==> src/rtl/mips_wb_pkg.sv <==
// mips_wb_pkg: shared widths, default queue depth and queue-entry record for the writeback arbiter
package mips_wb_pkg;
    localparam int ADDR_W     = 5;
    localparam int DATA_W     = 32;
    localparam int NREG       = 1 << ADDR_W;
    localparam int QDEPTH_DEF = 4;
    // Wide enough to hold a count of 16 for the largest supported depth
    localparam int CNT_W      = 5;

    typedef struct packed {
        logic [ADDR_W-1:0] adr;
        logic [DATA_W-1:0] data;
    } wb_entry_t;
endpackage

==> src/rtl/mips_wb_arbiter_if.sv <==
// mips_wb_arbiter_if: writeback arbiter bus bundle
//   master: pipeline/mul-div/issue requests in, register-file write and status out (testbench side)
//   slave : the arbiter's view of the same signals
interface mips_wb_arbiter_if;
    import mips_wb_pkg::*;
    logic              PipeWE;
    logic [ADDR_W-1:0] PipeWAdr;
    logic [DATA_W-1:0] PipeData;
    logic              MdValid;
    logic [ADDR_W-1:0] MdAdr;
    logic [DATA_W-1:0] MdData;
    logic              MdReady;
    logic              IssueValid;
    logic [ADDR_W-1:0] IssueAdr;
    logic              WE;
    logic [ADDR_W-1:0] WD;
    logic [DATA_W-1:0] Din;
    logic [NREG-1:0]   Pending;
    logic [CNT_W-1:0]  QCount;

    modport master (
        output PipeWE, PipeWAdr, PipeData, MdValid, MdAdr, MdData, IssueValid, IssueAdr,
        input  MdReady, WE, WD, Din, Pending, QCount
    );

    modport slave (
        input  PipeWE, PipeWAdr, PipeData, MdValid, MdAdr, MdData, IssueValid, IssueAdr,
        output MdReady, WE, WD, Din, Pending, QCount
    );
endinterface

==> src/rtl/mips_wb_fifo.sv <==
// mips_wb_fifo: synchronous count-based FIFO holding queued multiply/divide writebacks
//   clk, rst       : clock, synchronous active-high reset
//   i_push, i_data : enqueue request and entry (ignored when full)
//   i_pop          : dequeue request (ignored when empty)
//   o_head         : entry at the read pointer
//   o_count        : occupancy
module mips_wb_fifo
    import mips_wb_pkg::*;
#(
    parameter int DEPTH = QDEPTH_DEF
) (
    input  logic             clk,
    input  logic             rst,
    input  logic             i_push,
    input  wb_entry_t        i_data,
    input  logic             i_pop,
    output wb_entry_t        o_head,
    output logic [CNT_W-1:0] o_count
);
    localparam int PW = $clog2(DEPTH);
    localparam logic [CNT_W-1:0] FULL = CNT_W'(DEPTH);

    wb_entry_t        r_mem [DEPTH];
    logic [PW-1:0]    r_wr;
    logic [PW-1:0]    r_rd;
    logic [CNT_W-1:0] r_count;
    logic             w_push;
    logic             w_pop;

    assign w_push  = i_push && (r_count != FULL);
    assign w_pop   = i_pop && (r_count != '0);
    assign o_head  = r_mem[r_rd];
    assign o_count = r_count;

    // Power-of-two depth lets the pointers wrap by natural overflow
    always_ff @(posedge clk) begin
        if (rst) begin
            r_wr    <= '0;
            r_rd    <= '0;
            r_count <= '0;
        end else begin
            r_wr    <= w_push ? r_wr + PW'(1) : r_wr;
            r_rd    <= w_pop ? r_rd + PW'(1) : r_rd;
            r_count <= r_count + CNT_W'(w_push) - CNT_W'(w_pop);
        end
    end

    always_ff @(posedge clk) begin
        if (w_push) r_mem[r_wr] <= i_data;
    end
endmodule

==> src/rtl/mips_wb_arbiter.sv <==
// mips_wb_arbiter: merges pipeline and queued multiply/divide writebacks onto one register-file write port
//   Clk, Rst : clock, synchronous active-high reset
//   bus      : slave modport; pipeline/Md/issue requests in, WE/WD/Din, MdReady, Pending, QCount out
module mips_wb_arbiter
    import mips_wb_pkg::*;
#(
    parameter int QDEPTH = QDEPTH_DEF
) (
    input  logic              Clk,
    input  logic              Rst,
    mips_wb_arbiter_if.slave  bus
);
    localparam logic [CNT_W-1:0] FULL = CNT_W'(QDEPTH);
    localparam logic [NREG-1:0]  ONE  = NREG'(1);

    logic              w_pipe;
    logic              w_pop;
    logic              w_push;
    wb_entry_t         w_md;
    wb_entry_t         w_head;
    logic [CNT_W-1:0]  w_count;
    logic [NREG-1:0]   w_set;
    logic [NREG-1:0]   w_clr;
    logic              r_we;
    logic [ADDR_W-1:0] r_wd;
    logic [DATA_W-1:0] r_din;
    logic [NREG-1:0]   r_pending;

    // Writes to $0 are dropped, so they neither take the port nor block a pop
    assign w_pipe = bus.PipeWE && (bus.PipeWAdr != '0);
    assign w_pop  = !w_pipe && (w_count != '0);
    // $0 results are acknowledged but never stored
    assign w_push = bus.MdValid && bus.MdReady && (bus.MdAdr != '0);
    assign w_md   = '{adr: bus.MdAdr, data: bus.MdData};
    assign w_set  = bus.IssueValid ? ONE << bus.IssueAdr : '0;
    assign w_clr  = w_pop ? ONE << w_head.adr : '0;

    // Readiness comes from the registered count so a full queue refuses even while popping
    assign bus.MdReady = w_count < FULL;
    assign bus.QCount  = w_count;
    assign bus.WE      = r_we;
    assign bus.WD      = r_wd;
    assign bus.Din     = r_din;
    assign bus.Pending = r_pending;

    mips_wb_fifo #(.DEPTH(QDEPTH)) u_fifo (
        .clk     (Clk),
        .rst     (Rst),
        .i_push  (w_push),
        .i_data  (w_md),
        .i_pop   (w_pop),
        .o_head  (w_head),
        .o_count (w_count)
    );

    always_ff @(posedge Clk) begin
        if (Rst) begin
            r_we      <= 1'b0;
            r_wd      <= '0;
            r_din     <= '0;
            r_pending <= '0;
        end else begin
            r_we  <= w_pipe || w_pop;
            r_wd  <= w_pipe ? bus.PipeWAdr : (w_pop ? w_head.adr : r_wd);
            r_din <= w_pipe ? bus.PipeData : (w_pop ? w_head.data : r_din);
            // Set after clear so a re-issue to the draining register stays pending; $0 never pends
            r_pending <= ((r_pending & ~w_clr) | w_set) & ~ONE;
        end
    end
endmodule
==> src/flat_wrapper.sv <==
// flat-port wrapper written by rule: the top's interface ports become plain ports
module mips_wb_arbiter_flat import mips_wb_pkg::*;
#(
    parameter int QDEPTH = QDEPTH_DEF
)
  (Clk, Rst, bus_PipeWE, bus_PipeWAdr, bus_PipeData, bus_MdValid, bus_MdAdr, bus_MdData, bus_IssueValid, bus_IssueAdr, bus_MdReady, bus_WE, bus_WD, bus_Din, bus_Pending, bus_QCount);
  mips_wb_arbiter_if bus_i ();
  input  logic Clk;
  input  logic Rst;
  input wire logic [$bits(bus_i.PipeWE)-1:0] bus_PipeWE;
  input wire logic [$bits(bus_i.PipeWAdr)-1:0] bus_PipeWAdr;
  input wire logic [$bits(bus_i.PipeData)-1:0] bus_PipeData;
  input wire logic [$bits(bus_i.MdValid)-1:0] bus_MdValid;
  input wire logic [$bits(bus_i.MdAdr)-1:0] bus_MdAdr;
  input wire logic [$bits(bus_i.MdData)-1:0] bus_MdData;
  input wire logic [$bits(bus_i.IssueValid)-1:0] bus_IssueValid;
  input wire logic [$bits(bus_i.IssueAdr)-1:0] bus_IssueAdr;
  output wire logic [$bits(bus_i.MdReady)-1:0] bus_MdReady;
  output wire logic [$bits(bus_i.WE)-1:0] bus_WE;
  output wire logic [$bits(bus_i.WD)-1:0] bus_WD;
  output wire logic [$bits(bus_i.Din)-1:0] bus_Din;
  output wire logic [$bits(bus_i.Pending)-1:0] bus_Pending;
  output wire logic [$bits(bus_i.QCount)-1:0] bus_QCount;
  assign bus_i.PipeWE = bus_PipeWE;
  assign bus_i.PipeWAdr = bus_PipeWAdr;
  assign bus_i.PipeData = bus_PipeData;
  assign bus_i.MdValid = bus_MdValid;
  assign bus_i.MdAdr = bus_MdAdr;
  assign bus_i.MdData = bus_MdData;
  assign bus_i.IssueValid = bus_IssueValid;
  assign bus_i.IssueAdr = bus_IssueAdr;
  assign bus_MdReady = bus_i.MdReady;
  assign bus_WE = bus_i.WE;
  assign bus_WD = bus_i.WD;
  assign bus_Din = bus_i.Din;
  assign bus_Pending = bus_i.Pending;
  assign bus_QCount = bus_i.QCount;
  mips_wb_arbiter #(.QDEPTH(QDEPTH)) u_core (.Clk(Clk), .Rst(Rst), .bus(bus_i));
endmodule
==> config.mk <==
export PLATFORM = asap7
export DESIGN_NAME = mips_wb_arbiter_flat
export DESIGN_NICKNAME = d
export VERILOG_FILES = /design/src/rtl/mips_wb_pkg.sv /design/src/rtl/mips_wb_arbiter_if.sv /design/src/rtl/mips_wb_fifo.sv /design/src/rtl/mips_wb_arbiter.sv /design/src/flat_wrapper.sv
export SDC_FILE = /design/constraint.sdc
export NUM_CORES = 1
export LEC_CHECK = 0
export BUFFER_PORTS_ARGS = -buffer_cell BUFx4_ASAP7_75t_R
export CORE_AREA = 3 3 21.6 21.8
export CORNER = BC
export DETAILED_ROUTE_END_ITERATION = 6
export DIE_AREA = 0 0 24.6 24.8
export PLACE_DENSITY = 0.71
export SLEW_MARGIN = 0
export SYNTH_ARGS = -nofsm -noshare
export SYNTH_HDL_FRONTEND = slang
export SYNTH_SLANG_ARGS = --single-unit
==> constraint.sdc <==
# times in ps, capacitances in fF
create_clock -name Clk -period 250 [get_ports Clk]
set_clock_uncertainty 20 [all_clocks]
set_input_delay 50 -clock Clk [delete_from_list [all_inputs] [get_ports Clk]]
set_output_delay 50 -clock Clk [all_outputs]
set_load 1 [all_outputs]
==> reports/metrics.csv, run 1 <==
stage,metric,value,unit
worst_setup_path,crit_chain,BUFx6f > BUFx24 > OA211x2 > OR3x1 > OA211x2 > OA21x2,
logic_synthesis,syn-cell-area,153,sq um
drt,wl,3630,um
final_layout,final_cell_mix,"DFFHQNx1 (227), BUFx2 (169), BUFx4 (161)",
worst_setup_path,cp_slowest_stage_delay,58,ps
worst_setup_path,crit_required,299,ps
floorplan,core-area,341,sq um
worst_setup_path,cp_data_arrival_time,297,ps
drt,first_iter_violations,261,
floorplan,start_util,44.8,%
final_layout,multi_input_area,72.1,sq um
drt,dr_wl_m4,438,um
clocking,clockBufferDepth,3,
logic_synthesis,synth_comb_area_leader,compound AO/OA/AOI/OAI gates,
logic_synthesis,synth_compound_area_share,24.6,%
placed_design,hpwl,2590,um
grt,grtUsagem2,16.1,%
clocking,clk_latency,71,ps
final_layout,n_antenna_cell,0,
timing,maxSlewViolCount,0,
hold_path,hp-start,bus_MdData[12],
timing,hold_violations,0,
logic_synthesis,synth_seq_cells,228,
outcome,status,"finished, final reports clean",
worst_setup_path,cp_max_fo,40,
final_layout,synthToLayoutAreaGrowth,24.6,%
logic_synthesis,syn_inst,1197,
clocking,cts_buffers,27,
drt,drc,0,
final_layout,finalNonFillerCells,1665,
clocking,cts-root-buf,BUFx4,
grt,use_m3,12.6,%
timing,setup_violations,0,
worst_setup_path,r2r.worst_path.cells,6,
drt,wire_per_inst,2.18,um
logic_synthesis,ys_types,33,
drt,drtPass1Iterations,4,
clocking,cts-htree-levels,1,
timing,hold_ws,4.30,ps
timing,timing.fmax,4020,MHz
clocking,cts_tree,built,
floorplan,die_w,24.6,um
floorplan,io_pins,160,
power,p_leak,121,nW
logic_synthesis,syn_avg_cell_area,0.128,sq um
drt,vias,11400,
logic_synthesis,syn-num-nets,1282,
logic_synthesis,synth-main-ff-cell,DFFHQNx1,
final_layout,mostFrequentLayoutCell,DFFHQNx1,
logic_synthesis,synthAdderAreaFrac,0.134,%
logic_synthesis,ys_warn_count,1,
floorplan,die_h,24.8,um
timing,tightest_slew,97.2,ps
grt,gr-usage-m4,2.81,%
timing,relSlewSlack,69.6,%
worst_setup_path,cpMaxStageDelayCell,DFFHQNx3,
grt,grt_pass1_vias,10300,
timing,finalCritPeriodShare,99.4,%
timing,period_needed,249,ps
logic_synthesis,yosysSeqAreaShare,43.5,%
final_layout,fin_nets,1595,
drt,via_per_inst,6.85,
floorplan,dieArea,610,sq um
final_layout,fillers,1738,
placed_design,dp.cells,1461,
worst_setup_path,endpoint,u_core.bus.Din[11]$_SDFFE_PP0P_,
worst_setup_path,path_delay_family,compound AO/OA/AOI/OAI gates,
power,max-vdd-ir-drop,8310,uV
grt,grt_start_max_net_pins,48,
grt,grt_first_pass_wirelength,5570,um
drt,wl_m3,1540,um
worst_setup_path,startpoint_type,flop,
job,drv_cap,0,
final_layout,layout-drive-gt1-share,40.3,%
timing,rsz0062_at_grt,yes,
worst_setup_path,crit_buf_inv,2,
clocking,clock_sinks,228,
worst_setup_path,critPathKind,flop to flop,
drt,antenna_left,0,
final_layout,seq_area,66.5,sq um
placed_design,portBuffers,158,
grt,overflow,0,
placed_design,gp_congestion,0.560,
logic_synthesis,synth-simple-area-share,21.7,%
worst_setup_path,crit_top_cell,OA211x2,
logic_synthesis,ys_async_sr_fraction,0,%
worst_setup_path,rrSetupSlack,1,ps
power,power_density,35300,mW/mm^2
worst_setup_path,cp.depth,6,
clocking,path_clk_slew,11,ps
drt,wl_m2,1460,um
worst_setup_path,rr_endpoint,u_core.bus.Din[11]$_SDFFE_PP0P_,
hold_path,hp-class,input port to flop,
worst_setup_path,worstSetupEndpointType,flop,
floorplan,row_count,68,
logic_synthesis,synth_xor_area_share,0.840,%
grt,grt.busiest_layer,M2,
grt,grt_usage,6.92,%
## layer usage
metal	share of wire [%]	up-vias
M7	0	-
M6	0	0
M5	5.1	2
M4	12	127
M3	42	618
M2	40	5989
M1	-	4675
## how the worst min path moves through the flow
stage / endpoint / cells after the start
finish: u_core.u_fifo.r_mem[3][12]$_DFFE_PP_ / 4
global route: u_core.u_fifo.r_mem[0][23]$_DFFE_PP_ / 4
CTS: u_core.bus.Din[30]$_SDFFE_PP0P_ / 4
detailed placement: u_core.bus.Pending[28]$_SDFF_PP0_ / 2
global placement: u_core.bus.Pending[24]$_SDFF_PP0_ / 2
floorplan: u_core.u_fifo.o_count[1]$_SDFF_PP0_ / 1
## final cells by class
class,instances,share of cell area [%]
tie,1,0.0230
timing repair buffer,372,18.1
multi-input combinational,729,37.9
inverter,151,3.50
sequential,228,35.0
clock buffer,48,3.39
tap,136,2.08
## sequential cells by signal, summed over array words and instances (netlist names), named ones only
register               cells
u_core.bus.Din            32
u_core.bus.Pending        31
u_core.bus.WD              5
u_core.bus.WE              1
u_core.u_fifo.o_count      5
u_core.u_fifo.r_mem      148
u_core.u_fifo.r_rd         2
u_core.u_fifo.r_wr         2
## per-stage QoR
step	utilization [%]	area (sq um)	TNS [ps]	worst slack (ps)	total power (W)
6_report	55.8	190	0	1.45	0.00671
5_1_grt	55.8	190	-2.02	-2.02	0.00694
4_1_cts	55.7	190	0	1.33	0.00672
3_5_place_dp	50.5	172	-1517	-35.8	0.00558
3_3_place_gp	50.5	172	-1291	-33.3	0.00556
2_1_floorplan	-	153	-37.2	-21.7	0.00507
## cells in the mapped netlist (2+ instances only)
library cell,count,area [sq um]
OR2x2,2,0.175
AOI21x1,2,0.233
XOR2x2,2,0.321
OR3x1,62,5.42
NOR2x1,151,13.2
OR5x1,2,0.233
XNOR2x2,6,0.962
DFFHQNx1,228,66.5
BUFx6f,8,1.17
OA211x2,102,11.9
AND3x1,47,4.11
OA21x2,40,4.08
AO32x1,32,3.73
NAND2x1,69,6.04
BUFx4f,7,0.816
BUFx3,7,0.612
AOI211x1,8,1.40
AND2x2,21,1.84
INVx1,150,6.56
AO211x2,12,2.80
OR4x1,10,1.02
AND3x4,2,0.408
BUFx2,66,4.81
AO21x1,149,13.0
AND4x1,4,0.408
## worst reg2reg max path, stage by stage, from the launching register on
cell and delay, ps:
DFFHQNx3 58, BUFx6f 23, BUFx24 25, OA211x2 55, OR3x1 22, OA211x2 27
OA21x2 17
## logic make-up (layout without fill, tap and decap cells)
group / after synthesis / after routing
buf+inv: 239 / 571
fa+ha+maj: 1 / 1
other cells: 1 / 1
xor+xnor: 8 / 8
flops: 228 / 228
compound gates: 348 / 348
simple gates: 372 / 372
## what timing repair did
item / in CTS / in global routing
setup buffers: 0 / 1
gates cloned: 0 / 0
endpoints found under the hold margin: 218 / 2
hold buffers: 153 / 2
setup endpoints to repair: 4 / 34
gates resized for setup: 1 / 5
## where the power goes
group          total, W  internal (W)  switching, W  leakage, nW
logic           0.00294       0.00167       0.00127         81.3
clock network   0.00110      0.000617      0.000481         5.24
registers       0.00267       0.00231      0.000366         34.8
Power figures use the tool's default switching activity.
==> inputs of run 2 (changes only) <==
Settings changed: SLEW_MARGIN 0 to 20.
Clock period 250 ps to 210 ps, I/O delays scaled along.
==> reports/metrics.csv, run 2 (synthesis results as in run 1) <==
stage,metric,value,unit,change
placed_design,dpl-instance-area,183,sq um,+6.4%
worst_setup_path,r2r_start,u_core.u_fifo.o_count[4]$_SDFF_PP0_,,
worst_setup_path,startpoint_type,flop,,
final_layout,fin_nets,1772,,+11%
floorplan,row_count,68,,unchanged
final_layout,synthToLayoutAreaGrowth,47.3,%,
floorplan,die_h,24.8,um,unchanged
final_layout,n_antenna_cell,0,,unchanged
floorplan,die_w,24.6,um,unchanged
hold_path,hp-start,bus_PipeData[1],,
power,p_leak,163,nW,+34%
floorplan,io_pins,160,,unchanged
drt,via_per_inst,7.07,,+3.2%
clocking,clk_latency,72,ps,about the same
drt,drtPass1Iterations,4,,unchanged
floorplan,start_util,44.8,%,unchanged
clocking,cts_buffers,27,,unchanged
hold_path,min_path_cells,5,,+1
floorplan,dieArea,610,sq um,unchanged
final_layout,regMostFlops,u_core.u_fifo.r_mem,,
worst_setup_path,cpMaxStageDelayCell,DFFHQNx2,,
worst_setup_path,r2r.worst_path.cells,8,,+2
floorplan,core-area,341,sq um,unchanged
power,finalPower,0.00940,W,+40%
worst_setup_path,crit_buf_inv,1,,-1
clocking,cts-htree-levels,1,,unchanged
worst_setup_path,cp_max_fo,3,,-93%
timing,fin_ws,-36.8,ps,-38.2 ps
grt,grt_usage,8.01,%,+1.1 points
placed_design,pre_cts_slack,-70.0,ps,-34.2 ps
placed_design,hpwl,2680,um,+3.8%
drt,antenna_left,0,,unchanged
clocking,clock_sinks,228,,unchanged
worst_setup_path,cp_data_arrival_time,291,ps,-6 ps
timing,tightest_slew,91.4,ps,-5.85 ps
timing,setup_tns,-3647,ps,-3647 ps
hold_path,min_to,u_core.bus.Din[1]$_SDFFE_PP0P_,,
drt,drc,0,,unchanged
grt,overflow,0,,unchanged
worst_setup_path,cp_slowest_stage_delay,47,ps,-11 ps
final_layout,final_cell_mix,"BUFx2 (232), DFFHQNx1 (225), BUFx4 (157)",,
worst_setup_path,rrSetupSlack,-37,ps,-38 ps
power,max-vdd-ir-drop,12800,uV,+54%
placed_design,portBuffers,158,,unchanged
drt,wl,4390,um,+21%
outcome,status,"finished, violations left",,
final_layout,largest_reg_flops,148,,unchanged
worst_setup_path,crit_chain,AND5x2 > BUFx3 > AO21x2 > OR2x2 > FAx1 > XNOR2x2 > XNOR2x2 > AND2x2,,
placed_design,gp_congestion,0.540,,-3.5%
worst_setup_path,rr_endpoint,u_core.u_fifo.o_count[2]$_SDFF_PP0_,,
timing,timing.fmax,4050,MHz,+0.73%
drt,wire_per_inst,2.38,um,+9.3%
power,power_density,41800,mW/mm^2,+18%
drt,first_iter_violations,319,,+22%
clocking,cts_tree,built,,
timing,hold_violations,0,,unchanged
final_layout,mostFrequentLayoutCell,BUFx2,,
timing,finalCritPeriodShare,118,%,+18 points
clocking,path_clk_slew,13,ps,about the same
clocking,cts-root-buf,BUFx4,,
worst_setup_path,crit_path_start,u_core.u_fifo.o_count[4]$_SDFF_PP0_,,
grt,grt_first_pass_wirelength,6370,um,+15%
timing,rsz0062_at_grt,yes,,
drt,vias,13000,,+14%
timing,maxSlewViolCount,0,,unchanged
job,drv_cap,0,,unchanged
worst_setup_path,worstSetupEndpointType,flop,,
hold_path,hp-class,input port to flop,,
timing,setup_violations,217,,+217
worst_setup_path,crit_required,255,ps,-44 ps
outcome,violations,negative setup slack,,
final_layout,fin_area,225,sq um,+18%
worst_setup_path,critPathKind,flop to flop,,
worst_setup_path,crit_top_cell,XNOR2x2,,
grt,grt_pass1_vias,11700,,+13%
grt,grt_start_max_net_pins,57,,+19%
final_layout,layout-drive-gt1-share,55.8,%,+15 points
timing,period_needed,247,ps,-1.79 ps
worst_setup_path,path_delay_family,simple AND/OR/NAND/NOR gates,,
clocking,clockBufferDepth,3,,unchanged
timing,relSlewSlack,71.4,%,+1.8 points
run 2: cell count changes in the layout (fill, tap and decap cells not counted), moves of 6 or more:
cell | before | now
BUFx4f | 7 | 20
BUFx2 | 169 | 232
BUFx12f | 0 | 47
BUFx6f | 24 | 46
INVx1 | 148 | 142
NOR2x1 | 151 | 6
AND2x4 | 0 | 7
AND2x2 | 21 | 14
BUFx3 | 32 | 63
AND3x4 | 2 | 12
NOR2x2 | 0 | 145
run 2: metal layers:
| layer | vias to the layer above | track usage (%) | wire [um] |
|---|---|---|---|
| M7 | - | 0 | 0 |
| M6 | 0 | 0 | 0 |
| M5 | 2 | 2.20 | 181 |
| M4 | 130 | 2.48 | 476 |
| M3 | 778 | 15.7 | 2050 |
| M2 | 7084 | 18.5 | 1670 |
| M1 | 5044 | - | - |
run 2: final cells by class:
| class | count | area, sq um |
|---|---|---|
| clock buffers | 49 | 6.49 |
| flip-flops and latches | 228 | 66.5 |
| multi-input cells | 736 | 83.0 |
| well taps | 136 | 3.97 |
| repair inverters | 1 | 0.117 |
| inverters | 151 | 6.97 |
| fillers | 1605 | 116 |
| repair buffers | 541 | 57.8 |
| tie cells | 1 | 0.0437 |
run 2: what timing repair did:
item | CTS | global route
hold buffers | 207 | 9
pin swaps | 43 | 52
setup endpoints to repair | 227 | 229
hold endpoints to repair | 218 | 9
gates cloned | 34 | 15
gates resized for setup | 133 | 107
setup buffers | 22 | 14
run 2: metrics by stage:
step / utilization (%) / hold WS (ps) / instances
3_3_place_gp: 53.7 / 26.1 / 1498
4_1_cts: 63.5 / 0.112 / 1810
3_5_place_dp: 53.7 / 26.6 / 1498
6_report: 65.9 / 3.72 / 1843
5_1_grt: 65.9 / 0.125 / 1843
2_1_floorplan: - / 18.3 / 1197
run 2: power breakdown:
| group | switching (W) | total (W) | internal, W | leakage [nW] |
|---|---|---|---|---|
| logic | 0.00184 | 0.00469 | 0.00285 | 123 |
| registers | 0.000630 | 0.00338 | 0.00275 | 34.9 |
| clock network | 0.000589 | 0.00132 | 0.000735 | 5.24 |
run 2: worst reg2reg max path: cells and delay by family (launching register included):
kind | cells | stage delay (ps)
compound gates | 1 | 19
xor+xnor | 2 | 50
fa+ha+maj | 1 | 26
flops | 1 | 47
buf+inv | 1 | 15
simple gates | 3 | 62
run 2: how the worst max path moves through the flow:
stage | endpoint | slack (ps) | cells past startpoint
after floorplan | u_core.u_fifo.o_count[2]$_SDFF_PP0_ | -55 | 10
after global placement | u_core.u_fifo.o_count[2]$_SDFF_PP0_ | -65 | 9
after detailed placement | u_core.u_fifo.o_count[2]$_SDFF_PP0_ | -70 | 9
after CTS | u_core.u_fifo.o_count[2]$_SDFF_PP0_ | -36 | 8
after global routing | u_core.u_fifo.o_count[2]$_SDFF_PP0_ | -42 | 8
final | u_core.u_fifo.o_count[2]$_SDFF_PP0_ | -37 | 8
